## src/rtl/ex_result_stage.sv

```systemverilog
// Execute-to-memory boundary: registers ALU results with control, resolves branches/jumps
// into a one-cycle redirect, and buffers beats in a main + skid pair so backpressure never drops data.
module ex_result_stage #(
    parameter int XLEN = 32,
    parameter int REGW = 5
) (
    input  logic            clk,
    input  logic            rst_n,
    input  logic            in_valid,
    output logic            in_ready,
    input  logic [XLEN-1:0] ALUResult,
    input  logic            Zero,
    input  logic [XLEN-1:0] PC,
    input  logic [XLEN-1:0] ImmExt,
    input  logic [XLEN-1:0] WriteData,
    input  logic [REGW-1:0] Rd,
    input  logic            RegWrite,
    input  logic            MemWrite,
    input  logic [1:0]      ResultSrc,
    input  logic            Branch,
    input  logic            Jump,
    input  logic            JumpReg,
    input  logic [2:0]      Funct3,
    input  logic            flush,
    output logic            out_valid,
    input  logic            out_ready,
    output logic [XLEN-1:0] out_ALUResult,
    output logic [XLEN-1:0] out_WriteData,
    output logic [XLEN-1:0] out_PCPlus4,
    output logic [REGW-1:0] out_Rd,
    output logic            out_RegWrite,
    output logic            out_MemWrite,
    output logic [1:0]      out_ResultSrc,
    output logic            PCSrc,
    output logic [XLEN-1:0] PCTarget
);

    localparam int PW = 3*XLEN + REGW + 4;

    logic [PW-1:0]   r_main;
    logic [PW-1:0]   r_skid;
    logic            r_main_valid;
    logic            r_skid_valid;
    logic            r_pcsrc;
    logic [XLEN-1:0] r_pctarget;

    logic [XLEN-1:0] w_pc_plus4;
    logic [XLEN-1:0] w_target;
    logic [PW-1:0]   w_in_payload;
    logic            w_taken;
    logic            w_drain;
    logic            w_store;

    assign w_pc_plus4   = PC + XLEN'(4);
    assign w_in_payload = {ALUResult, WriteData, w_pc_plus4, Rd, RegWrite, MemWrite, ResultSrc};

    // JALR clears bit 0 of rs1+imm; everything else targets PC-relative.
    assign w_target = JumpReg ? {ALUResult[XLEN-1:1], 1'b0} : (PC + ImmExt);

    always_comb begin
        w_taken = 1'b0;
        if (Jump || JumpReg) begin
            w_taken = 1'b1;
        end else if (Branch) begin
            case (Funct3)
                3'b000:         w_taken = Zero;
                3'b001:         w_taken = !Zero;
                3'b100, 3'b110: w_taken = ALUResult[0];
                3'b101, 3'b111: w_taken = !ALUResult[0];
                default:        w_taken = 1'b0;
            endcase
        end
    end

    // in_ready depends only on registered state; during a redirect cycle the
    // wrong-path beat is swallowed, so ready is forced high and nothing is stored.
    assign in_ready = !r_skid_valid || r_pcsrc;
    assign w_drain  = r_main_valid && out_ready;
    assign w_store  = in_valid && in_ready && !r_pcsrc && !flush;

    always_ff @(posedge clk or negedge rst_n) begin
        if (!rst_n) begin
            r_main       <= '0;
            r_skid       <= '0;
            r_main_valid <= 1'b0;
            r_skid_valid <= 1'b0;
            r_pcsrc      <= 1'b0;
            r_pctarget   <= '0;
        end else if (flush) begin
            r_main_valid <= 1'b0;
            r_skid_valid <= 1'b0;
            r_pcsrc      <= 1'b0;
        end else begin
            if (!r_main_valid || w_drain) begin
                if (r_skid_valid) begin
                    r_main       <= r_skid;
                    r_main_valid <= 1'b1;
                end else if (w_store) begin
                    r_main       <= w_in_payload;
                    r_main_valid <= 1'b1;
                end else begin
                    r_main_valid <= 1'b0;
                end
            end

            // Skid only fills when main is held; it can never be full and written at once.
            if (r_skid_valid && w_drain) begin
                r_skid_valid <= 1'b0;
            end else if (w_store && r_main_valid && !w_drain) begin
                r_skid       <= w_in_payload;
                r_skid_valid <= 1'b1;
            end

            r_pcsrc <= w_store && w_taken;
            if (w_store && w_taken) begin
                r_pctarget <= w_target;
            end
        end
    end

    assign out_valid = r_main_valid;
    assign {out_ALUResult, out_WriteData, out_PCPlus4, out_Rd,
            out_RegWrite, out_MemWrite, out_ResultSrc} = r_main;
    assign PCSrc    = r_pcsrc;
    assign PCTarget = r_pctarget;

endmodule

```

## config.mk

```make
export PLATFORM = ihp-sg13g2
export DESIGN_NAME = ex_result_stage
export DESIGN_NICKNAME = d
export VERILOG_FILES = /design/src/rtl/ex_result_stage.sv
export SDC_FILE = /design/constraint.sdc
export NUM_CORES = 1
export LEC_CHECK = 0
export BUFFER_PORTS_ARGS = -buffer_cell sg13g2_buf_4
export CORE_AREA = 25 25 258 214
export CTS_CLUSTER_DIAMETER = 100
export CTS_CLUSTER_SIZE = 7
export DETAILED_ROUTE_END_ITERATION = 12
export DIE_AREA = 0 0 283 239
export PLACE_DENSITY_LB_ADDON = 0.25
export SLEW_MARGIN = 5
export SYNTH_ARGS = -nofsm -noshare
export SYNTH_HDL_FRONTEND = slang
export SYNTH_SLANG_ARGS = --single-unit
```

## constraint.sdc

```tcl
create_clock -name clk -period 3.1 [get_ports clk]
set_clock_uncertainty 0.15 [all_clocks]
set_input_delay 0.93 -clock clk [delete_from_list [all_inputs] [get_ports clk]]
set_output_delay 0.93 -clock clk [all_outputs]
set_load 0.05 [all_outputs]
```

After elaboration in Yosys (flattened, before gate mapping) --
Index checks and enable logic that the tools add are counted.
Word-level totals: memory bits (writable) 0, bits in latches 0, memories 0, logic and storage cells 56, input port bits 149, register bits 245, memory bits (read-only) 0, output and inout bits 140
Cells by class: reductions and logical operators 27, shift operators 0, add/subtract/negate cells 2, multiplexer cells 14, bitwise operators 2, multipliers 0, equality and inequality tests 5, order comparisons 0, div/mod/pow operators 0
Operator list (count):
- $mux W105 | 2
- $add A32 B3 Y32 const B | 1
- $add A32 B32 Y32 | 1
- $mux W32 | 1
- $eq A3 B3 Y1 const B | 4
- $mux W1 | 10
- $logic_and A1 B1 Y1 | 8
- $logic_not A1 Y1 | 7
- $reduce_and A3 Y1 | 2
- $pmux W1 S4 | 1
- $reduce_bool A2 Y1 | 2
- $reduce_or A2 Y1 | 2
- $eq A3 B1 Y1 const B | 1
- $logic_not A3 Y1 | 1
- $logic_or A1 B1 Y1 | 3
- $reduce_bool A3 Y1 | 1
- $not A1 Y1 | 2
- $reduce_and A2 Y1 | 1

Longest topological paths before layout --
Gate-level depths: netlist of run 1.
depth after elaboration 10, gate-level depth with buffers 14, mapped depth without buffers 11

Worst setup path after synthesis of run 1 --
No wires, ideal clock.
kind input port to flip-flop, from input port PC[5], to register r_main[40], path buffers 3, library setup time 0.128 ns, path slack 0.215 ns, data required time 2.822 ns, arrival time 2.607 ns, cell stages on the path 14, path through buf_8 -> and4_1 -> buf_2 -> nand4_1 -> nor4_2 -> and3_2 -> and3_2 -> and2_2 -> buf_8 -> and2_2 -> nand2_2 -> xor2_1 -> mux2_1 -> o21ai_1
On the way: word-level cells in the longest chain between the ends 3
RTL lines:
- start: declaration | RTL line 13 | input logic [XLEN-1:0] PC,
- $add A32 B3 Y32 | RTL line 54 | assign w_pc_plus4 = PC + XLEN'(4);
- $mux W105 | RTL line 98 | end else if (w_store) begin
- $mux W105 | RTL line 95 | if (r_skid_valid) begin
- end signal: assignment | RTL line 96 | r_main <= r_skid;
- end signal: assignment | RTL line 99 | r_main <= w_in_payload;
- end: declaration | RTL line 40 | logic [PW-1:0] r_main;
No other way between the ends. The select of a mux whose other input is x is not followed. A chain may end at the register's enable or synchronous reset.

Worst setup path after layout of run 1 --
from input port PC[18], to register r_pctarget[31], in the netlist PCTarget[31]
On the way: word-level cells in the longest chain between the ends 2
RTL lines:
- $add A32 B32 Y32 | RTL line 58 | assign w_target = JumpReg ? {ALUResult[XLEN-1:1], 1'b0} : (PC + ImmExt);
- $mux W32 | RTL line 58
- end signal: assignment | RTL line 116 | r_pctarget <= w_target;
- end: declaration | RTL line 45 | logic [XLEN-1:0] r_pctarget;
No other way between the ends.

==> results of run 1 <==
-- final cells by class --
class	count	area (um^2)	share of cell area, %
clock buffer	50	2070	6.88
clock inverter	1	7.26	0.0241
inverter	22	120	0.397
multi-input combinational	1026	10400	34.5
sequential	245	12000	39.8
timing repair buffer	460	5520	18.3
-- sequential cells by signal, indices dropped and copies added, names as in the netlist --
name / cells
PCSrc: 1
r_skid: 105
r_main: 105
r_skid_valid: 1
out_valid: 1
PCTarget: 32
-- metrics by stage --
stage | setup WS, ps | TNS (ps) | total power, mW | hold WS (ps) | area [um^2]
floorplan | 215 | 0 | 6.80 | 113 | 23500
global placement | 79.1 | 0 | 7.69 | 122 | 28000
detailed placement | -9.71 | -19.3 | 7.75 | 128 | 28000
CTS | 295 | 0 | 10.9 | 135 | 30100
global route | 116 | 0 | 11.2 | 145 | 30100
finish | 268 | 0 | 10.9 | 130 | 30100
-- per-layer routing --
layer   wire length, um  part of all wire (%)  track usage, %  vias up
Metal2            28000                    50            24.4     5233
Metal4             1100                   2.0               0        0
Metal1                -                     -               -     5753
Metal5                0                     0               0        -
Metal3            26500                    48            18.2      201
-- worst paths after layout --
path,endpoint,start,slack (ps)
min in group asynchronous,r_main[41],rst_n,710
worst max-delay path,PCTarget[31],PC[18],270
worst min-delay path,r_skid[27],r_skid[27],130
worst max register to register,r_main[15],r_skid_valid,1090
max in group asynchronous,r_skid[14],rst_n,1330
worst min register to register,r_skid[27],r_skid[27],130
-- cell usage after synthesis --
cell type,number
nand4_1,8
or2_1,19
nor3_1,11
mux2_1,97
buf_16,1
and2_2,2
and3_1,4
a221oi_1,10
or4_1,1
nand2_2,1
a21oi_1,147
buf_8,4
nand3_1,23
nor2b_1,82
nor2_1,83
nor4_2,2
nand3b_1,4
nor2_2,1
o21ai_1,185
and4_1,5
nor4_1,6
nand2b_1,11
a21o_1,8
and2_1,17
buf_4,3
dfrbpq_1,245
inv_1,22
nand2_1,195
buf_1,91
or3_1,1
xnor2_1,59
buf_2,16
and3_2,2
a22oi_1,13
xor2_1,29
-- cell families after synthesis --
group	share of synthesized area, %
AND/OR/NAND/NOR	16.9
multiplexers	7.49
XOR/XNOR	5.43
AO/OA/AOI/OAI	14.5
flip-flops	51.1
buffers and inverters	4.72
-- power groups by stage --
| stage | sequential, mW | clock (mW) | combinational, mW |
|---|---|---|---|
| 2_1_floorplan | 6.11 | 0 | 0.688 |
| 3_3_place_gp | 5.56 | 0 | 2.13 |
| 3_5_place_dp | 5.58 | 0 | 2.18 |
| 4_1_cts | 5.55 | 3.15 | 2.19 |
| 5_1_grt | 5.61 | 3.27 | 2.33 |
| 6_report | 5.55 | 3.14 | 2.18 |
-- critical path, delay by kind of cell --
kind            cells  cell delay [ps]
mux                 1              210
xor+xnor            1              150
simple gates        3              580
compound gates      6              910
buf+inv             1               70
==> reports/metrics.yaml, run 1 <==
outcome:
  outcome: "finished, final reports clean"
sta:
  post-route-period-util_pct: 91.4
  setup_viol: 0
  max_freq_mhz: 353
  rsz0062_at_grt: "false"
  fin_crit_ps: 2830
  slew_headroom_pct: 84.1
  drv_fanout: 0
  hold_viol: 0
  worst_slew_pin_slew_ps: 399
  drv_slew: 0
worst_setup_path:
  path_max_fanout: 5
  crit_chain: "buf_4 > xnor2_1 > or2_1 > nor4_2 > and4_1 > a221oi_1 > a221oi_1 > o21ai_1 > a21o_1 > o21ai_1 > mux2_1 > o21ai_1"
  cp_slowest_cell: "a221oi_1"
  crit_path_end_kind: "register"
  crit_required_ps: 3120
  rr_worst_depth: 10
  start_kind: "input port"
  slowest_delay_ps: 280
  crit_type: "input port to register"
  cp.arrival_ps: 2850
  cpMostUsedCell: "o21ai_1"
clock_network:
  holdBufCountCts: 0
  cts_buffers: 45
  cts_tree: "built"
  cts_setup_buffers: 0
  clockRootBuffer: "buf_8"
  clock_latency_ps: 300
  clockBufferDepth: 3
  clk_pin_slew_ps: 20
  cts_resized: 0
  htreeDepth: 3
  clock_sinks: 245
yosys:
  synth_area_leaders: "dfrbpq_1 (51%), mux2_1 (7.5%), o21ai_1 (7.1%), nand2_1 (6.0%), a21oi_1 (5.7%)"
  synth.top_cell.area_share_pct: 51.1
  yosys.area.top_type: "dfrbpq_1"
  syn_nets: 1557
  syn_area_um2: 23500
  ys_types: 35
  synth_warnings: 1
  yosysSeqAreaShare_pct: 51.1
  synthCells: 1408
  syn_avg_cell_area_um2: 16.7
  ys_seq_elements: 245
global_routing:
  antenna_found_initial: 0
  grt_remaining_overflow: 0
  grt_max_degree: 9
  grt_first_pass_wirelength_um: 83400
  grt.total_usage_pct: 10.5
  grt_pass1_vias: 11600
floorplanning:
  tap_cells: 0
  die_y_um: 239
  die_width_um: 283
  die-area_um2: 67600
  num_io_pins: 289
  row_count: 49
  coreArea_um2: 43000
  initial_utilization_pct: 54.6
cells_and_area:
  layout-area-overhead-vs-synth_pct: 28.1
  layout_commonest_cell: "buf_4"
  mostFrequentLayoutCells: "buf_4 (296), dfrbpq_1 (245), nand2_1 (195)"
  utilization_pct: 70.0
  drive_gt1_share_pct: 20.4
  num-nets-final: 1949
  fillers: 1912
  layout.cells.non_filler: 1804
  n_antenna_cell: 0
placement:
  placed_cells: 1753
  dp_hpwl_um: 45200
  portBuffers: 288
  gp_congestion: 0.587
pwr:
  leakage_nw: 1070
  ir_drop_mv: 9.82
  netSwitchingFraction_pct: 23.9
  clockPowerShare_pct: 28.9
  internal-power_mw: 8.27
  comb_power_share_pct: 20.0
  pwr_density_cell_nw_per_um2: 361
  seq_power_share_pct: 51.1
  p_sw_mw: 2.60
route:
  wl_per_cell_um: 30.8
  drcViolationCount: 0
  vias_per_cell: 6.20
  drtPass1Iterations: 4
  drt_iter0_markers: 632
  routed_wl_um: 55500
  num_vias: 11200
  ant_nets: 0
hold_path:
  worstHoldPathCells: 2
  min_path_type: "register to register"
flow_run:
  max_cap_violations: 0
(Power assumes the default switching activity.)
==> run 2, diff against run 1 <==
--- a/config.mk
+++ b/config.mk
@@ -7,6 +7,7 @@
 export LEC_CHECK = 0
 export BUFFER_PORTS_ARGS = -buffer_cell sg13g2_buf_4
 export CORE_AREA = 25 25 258 214
+export CTS_BUF_LIST = sg13g2_buf_16
 export CTS_CLUSTER_DIAMETER = 100
 export CTS_CLUSTER_SIZE = 7
 export DETAILED_ROUTE_END_ITERATION = 12
==> reports/metrics.yaml, run 2 (synthesis results as in run 1) <==
outcome:
  outcome: "finished, final reports clean"
worst_setup_path:
  cp_slowest_cell: "a221oi_1"
  path_buf_inv: 2  # +1
  cp.arrival_ps: 2840  # about the same
  rr_startpoint: "r_skid_valid"
  cpMostUsedCell: "a221oi_1"
  crit_type: "input port to register"
  start_kind: "input port"
  crit_chain: "buf_4 > xnor2_1 > or2_1 > nor4_2 > and4_1 > a221oi_1 > a221oi_1 > buf_1 > a221oi_1 > a21oi_1 > xor2_1 > o21ai_1 > mux2_1"
  crit_required_ps: 3090  # -30 ps
  path_max_fanout: 5  # unchanged
  cp-startpoint: "PC[18]"
  crit_path_end_kind: "register"
  crit_family: "compound AO/OA/AOI/OAI gates"
  slowest_delay_ps: 280  # about the same
clock_network:
  cts_buffers: 45  # unchanged
  holdBufCountCts: 0  # unchanged
  clock_latency_ps: 260  # -40 ps
  clk_pin_slew_ps: 20  # about the same
  cts_tree: "built"
  cts_setup_buffers: 0  # unchanged
  clock_sinks: 245  # unchanged
  clockBufferDepth: 3  # unchanged
  clockRootBuffer: "buf_16"
  htreeDepth: 3  # unchanged
  cts_resized: 0  # unchanged
placement:
  dp_hpwl_um: 45200  # unchanged
  portBuffers: 288  # unchanged
  pre_cts_ws_ps: -9.71  # unchanged
  dpl-instance-area_um2: 28000  # unchanged
  gp_congestion: 0.587  # unchanged
  placed_cells: 1753  # unchanged
cells_and_area:
  utilization_pct: 70.5  # +0.46 points
  layout_commonest_cell: "buf_4"
  num-nets-final: 1949  # unchanged
  seqCellArea_um2: 12000  # unchanged
  multiInputGateArea_um2: 10400  # unchanged
  mostFrequentLayoutCells: "buf_4 (296), dfrbpq_1 (245), nand2_1 (195)"
  layout.cells.non_filler: 1804  # unchanged
  layout-area-overhead-vs-synth_pct: 29.0
  fillers: 1882  # -1.6%
  fin_area_um2: 30300  # +0.65%
  drive_gt1_share_pct: 20.4  # unchanged
  n_antenna_cell: 0  # unchanged
hold_path:
  hold_path_startpoint: "r_main[73]"
  min_path_type: "register to register"
sta:
  timing.final.ws_setup_ps: 244  # -23.7 ps
  drv_slew: 0  # unchanged
  slew_headroom_pct: 83.0  # -1.1 points
  drv_fanout: 0  # unchanged
  worst_slew_pin_slew_ps: 427  # +27.5 ps
  post-route-period-util_pct: 92.1  # +0.76 points
  hold_viol: 0  # unchanged
  max_freq_mhz: 350  # -0.83%
  setup_viol: 0  # unchanged
  fin_crit_ps: 2860  # +23.7 ps
  rsz0062_at_grt: "false"
floorplanning:
  tap_cells: 0  # unchanged
  num_io_pins: 289  # unchanged
  die_width_um: 283  # unchanged
  die_y_um: 239  # unchanged
  row_count: 49  # unchanged
  initial_utilization_pct: 54.6  # unchanged
  coreArea_um2: 43000  # unchanged
  die-area_um2: 67600  # unchanged
route:
  drtPass1Iterations: 4  # unchanged
  drt_iter0_markers: 607  # -4.0%
  wl_per_cell_um: 30.9  # +0.22%
  num_vias: 11200  # +0.063%
  vias_per_cell: 6.21  # about the same
  drcViolationCount: 0  # unchanged
  ant_nets: 0  # unchanged
  routed_wl_um: 55700  # +0.22%
pwr:
  leakage_nw: 1070  # -0.27%
  pwr_density_cell_nw_per_um2: 366  # +1.6%
  ir_drop_mv: 9.84  # +0.19%
global_routing:
  antenna_found_initial: 0  # unchanged
  grt_first_pass_wirelength_um: 83500  # about the same
  grt_max_degree: 9  # unchanged
  grt_remaining_overflow: 0  # unchanged
  grt_pass1_vias: 11600  # +0.078%
  grt.total_usage_pct: 10.5  # unchanged
flow_run:
  max_cap_violations: 0  # unchanged
## run 2: cell count changes in the layout (fill, tap and decap cells not counted)
| cell | delta |
|---|---|
| buf_16 | +9 |
| buf_8 | -9 |
## run 2: worst paths after layout
path                            cells past startpoint      endpoint  slack [ps]
worst max-delay path                               13  PCTarget[26]         240
worst min-delay path                                2    r_main[73]         130
worst max register to register                     10    r_main[15]        1090
worst min register to register                      2    r_main[73]         130
max in group asynchronous                           5    r_skid[14]        1290
min in group asynchronous                           1    r_main[41]         760
## run 2: worst register-to-register path, stage delays in order, from the launching register on
cell,delay (ps)
dfrbpq_1,270
buf_1,230
buf_1,160
buf_1,160
buf_1,150
buf_1,160
buf_1,160
buf_1,180
nor2_1,80
a21oi_1,100
o21ai_1,80
## run 2: metal layers
metal | vias to the layer above | track usage [%] | wire length, um
Metal5 | - | 0 | 23
Metal4 | 2 | 0.0942 | 1150
Metal3 | 192 | 18.1 | 26400
Metal2 | 5244 | 24.5 | 28000
Metal1 | 5756 | - | -
## run 2: per-stage QoR
step                total power, mW  hold WS [ps]  setup TNS (ps)
floorplan                      6.80           113               0
global placement               7.69           122               0
detailed placement             7.75           128           -19.3
CTS                            11.1           134               0
global route                   11.5           144               0
finish                         11.1           132               0
## run 2: area by class of cell
type | instances | area share (%)
Sequential cell | 245 | 39.6
Timing Repair Buffer | 460 | 18.2
Clock inverter | 1 | 0.0239
Clock buffer | 50 | 7.48
Multi-Input combinational cell | 1026 | 34.3
Inverter | 22 | 0.395
## run 2: power by group
group	switching [mW]	internal (mW)
sequential	0.285	5.27
clock	1.04	2.34
combinational	1.30	0.874
==> run 3, diff against run 2 <==
--- a/config.mk
+++ b/config.mk
@@ -5,13 +5,14 @@
 export SDC_FILE = /design/constraint.sdc
 export NUM_CORES = 1
 export LEC_CHECK = 0
+export ABC_AREA = 1
 export BUFFER_PORTS_ARGS = -buffer_cell sg13g2_buf_4
-export CORE_AREA = 25 25 258 214
+export CORE_AREA = 25 25 255 212
 export CTS_BUF_LIST = sg13g2_buf_16
 export CTS_CLUSTER_DIAMETER = 100
 export CTS_CLUSTER_SIZE = 7
 export DETAILED_ROUTE_END_ITERATION = 12
-export DIE_AREA = 0 0 283 239
+export DIE_AREA = 0 0 280 237
 export PLACE_DENSITY_LB_ADDON = 0.25
 export SLEW_MARGIN = 5
 export SYNTH_ARGS = -nofsm -noshare
==> reports/metrics.yaml, run 3 <==
outcome:
  outcome: "finished, violations left"
  violations: "negative setup slack"
worst_setup_path:
  crit_family: "simple AND/OR/NAND/NOR gates"
  crit_required_ps: 3080  # about the same
  path_buf_inv: 5  # +3
  crit_type: "input port to register"
  start_kind: "input port"
  cp_slowest_cell: "nor3_2"
  path_max_fanout: 2  # -3
  cp.arrival_ps: 3290  # +450 ps
  crit_path_end_kind: "register"
  slowest_delay_ps: 130  # -150 ps
  cpMostUsedCell: "nand2_2"
yosys:
  yosysMostFrequentCell: "nand2_1"
  yosysSeqAreaShare_pct: 52.4  # +1.4 points
  syn_area_um2: 22900  # -2.6%
  synth_common_cells: "nand2_1 (290), dfrbpq_1 (245), o21ai_1 (223)"
  synthFlopType: "dfrbpq_1"
  syn_avg_cell_area_um2: 15.6  # -6.4%
  synth_warnings: 1  # unchanged
  ys_seq_elements: 245  # unchanged
  synth.top_cell.area_share_pct: 52.4  # +1.4 points
  syn_nets: 1613  # +3.6%
  synthCells: 1464  # +4.0%
  ys_types: 27  # -23%
  yosys.area.top_type: "dfrbpq_1"
  synth_area_leaders: "dfrbpq_1 (52%), nand2_1 (9.2%), o21ai_1 (8.8%), mux2_1 (6.7%), inv_1 (4.7%)"
placement:
  dp_hpwl_um: 44400  # -1.8%
  placed_cells: 1913  # +9.1%
  gp_congestion: 0.574  # -2.3%
  portBuffers: 288  # unchanged
sta:
  rsz0062_at_grt: "true"
  drv_fanout: 0  # unchanged
  drv_slew: 0  # unchanged
  timing.final.ws_setup_ps: -204  # -448 ps
  setup_viol: 15  # +15
  post-route-period-util_pct: 107  # +14 points
  fin_crit_ps: 3300  # +448 ps
  slew_headroom_pct: 88.8  # +5.9 points
  hold_viol: 0  # unchanged
  hold_slack_ps: 135  # +3.22 ps
  worst_slew_pin_slew_ps: 280  # -147 ps
  max_freq_mhz: 303  # -14%
floorplanning:
  die-area_um2: 66400  # -1.9%
  initial_utilization_pct: 53.9  # -0.77 points
  tap_cells: 0  # unchanged
  die_y_um: 237  # -0.84%
  coreArea_um2: 42500  # -1.2%
  die_width_um: 280  # -1.1%
  num_io_pins: 289  # unchanged
  row_count: 49  # unchanged
cells_and_area:
  mostFrequentLayoutCells: "nand2_1 (290), buf_4 (284), buf_1 (280)"
  layout-area-overhead-vs-synth_pct: 35.9
  layout_commonest_cell: "nand2_1"
  multiInputGateArea_um2: 9230  # -11%
  utilization_pct: 73.2  # +2.7 points
  num-nets-final: 2175  # +12%
  drive_gt1_share_pct: 20.3  # -0.094 points
  layout.cells.non_filler: 2029  # +12%
  seqCellArea_um2: 12000  # unchanged
  n_antenna_cell: 0  # unchanged
  fillers: 1877  # -0.27%
pwr:
  leakage_nw: 977  # -8.7%
  pwr_density_cell_nw_per_um2: 362  # -1.1%
  ir_drop_mv: 10.5  # +6.7%
route:
  ant_nets: 0  # unchanged
  drtPass1Iterations: 5  # +1
  vias_per_cell: 5.70  # -8.2%
  drt_iter0_markers: 667  # +9.9%
  routed_wl_um: 56800  # +2.1%
  drcViolationCount: 0  # unchanged
  wl_per_cell_um: 28.0  # -9.2%
  num_vias: 11600  # +3.3%
global_routing:
  grt.total_usage_pct: 11.2  # +0.66 points
  use_metal2_pct: 27.9  # +3.4 points
  grt_remaining_overflow: 0  # unchanged
  antenna_found_initial: 0  # unchanged
  top_usage_layer: "Metal2"
  use_metal3_pct: 17.7  # -0.40 points
  grt_pass1_vias: 12100  # +4.6%
  grt_max_degree: 9  # unchanged
  grt_use_metal4_pct: 0.223  # +0.13 points
  grt_first_pass_wirelength_um: 85700  # +2.6%
clock_network:
  clock_sinks: 245  # unchanged
  htreeDepth: 3  # unchanged
  cts_buffers: 44  # -2.2%
  clockBufferDepth: 3  # unchanged
  clockRootBuffer: "buf_16"
  clk_pin_slew_ps: 20  # about the same
  clock_latency_ps: 260  # about the same
  cts_tree: "built"
flow_run:
  max_cap_violations: 0  # unchanged
hold_path:
  min_path_type: "register to register"
run 3: cell count changes after synthesis, moves of 17 or more:
cell     before  now
nand2_1     195  290
inv_1        22  197
a21oi_1     147  105
xnor2_1      59   33
buf_1        91   70
and2_1       17    0
nor2b_1      82    8
o21ai_1     185  223
or2_1        19    1
run 3: worst paths after layout:
kind                                    from         end  slack, ps  cells past startpoint
worst max-delay path                   PC[2]  r_main[40]       -200                     33
min in group asynchronous              rst_n   r_skid[6]        930                      2
worst min register to register    r_skid[83]  r_skid[83]        130                      2
worst min-delay path              r_skid[83]  r_skid[83]        130                      2
max in group asynchronous              rst_n   r_main[8]       1330                      4
worst max register to register  r_skid_valid  r_main[95]        950                     11
run 3: what timing repair did:
item / 4_1_cts / 5_1_grt
pin swaps: 1 / 3
setup buffers: 99 / 11
hold buffers: 0 / 0
gates resized for setup: 13 / 32
endpoints found under the setup margin: 13 / 38
run 3: layout make-up:
class                      instances  share of cell area, %
sequential                       245                   38.6
multi-input combinational        941                   29.7
timing repair buffer             592                   21.0
clock buffer                      49                   7.15
inverter                         202                   3.61
run 3: routing by layer:
layer   up-vias  routed length (um)
Metal1     6024                   -
Metal5        -                  24
Metal2     5269               29800
Metal3      261               25300
Metal4        4                1690
run 3: metrics by stage:
| stage | total power [mW] | area [um^2] | setup slack (ps) | TNS, ps |
|---|---|---|---|---|
| finish | 11.3 | 31100 | -204 | -1260 |
| global route | 11.6 | 31100 | -400 | -5340 |
| CTS | 11.3 | 31200 | -115 | -886 |
| detailed placement | 7.92 | 28200 | -486 | -7430 |
| global placement | 7.86 | 28200 | -420 | -5840 |
| floorplan | 6.91 | 22900 | -323 | -1970 |
run 3: cell families (layout without fill, tap and decap cells):
kind of cell	after synthesis	count (layout)	share of synthesized area [%]
compound gates	363	363	14.8
xor+xnor	57	57	3.61
buf+inv	278	843	7.66
flops	245	245	52.4
mux	84	84	6.66
simple gates	437	437	14.8
run 3: report_power, final:
part	switching (mW)	total [mW]	internal [mW]
Sequential	0.307	5.65	5.35
Clock	1.05	3.34	2.30
Combinational	1.36	2.28	0.921
run 3: tightest hold or removal path: cells and delay by family (launching register included):
| kind | cells | cell delay [ps] |
|---|---|---|
| and+or+nand+nor | 1 | 40 |
| DFF | 1 | 170 |
| AOI/OAI and AO/OA | 1 | 40 |
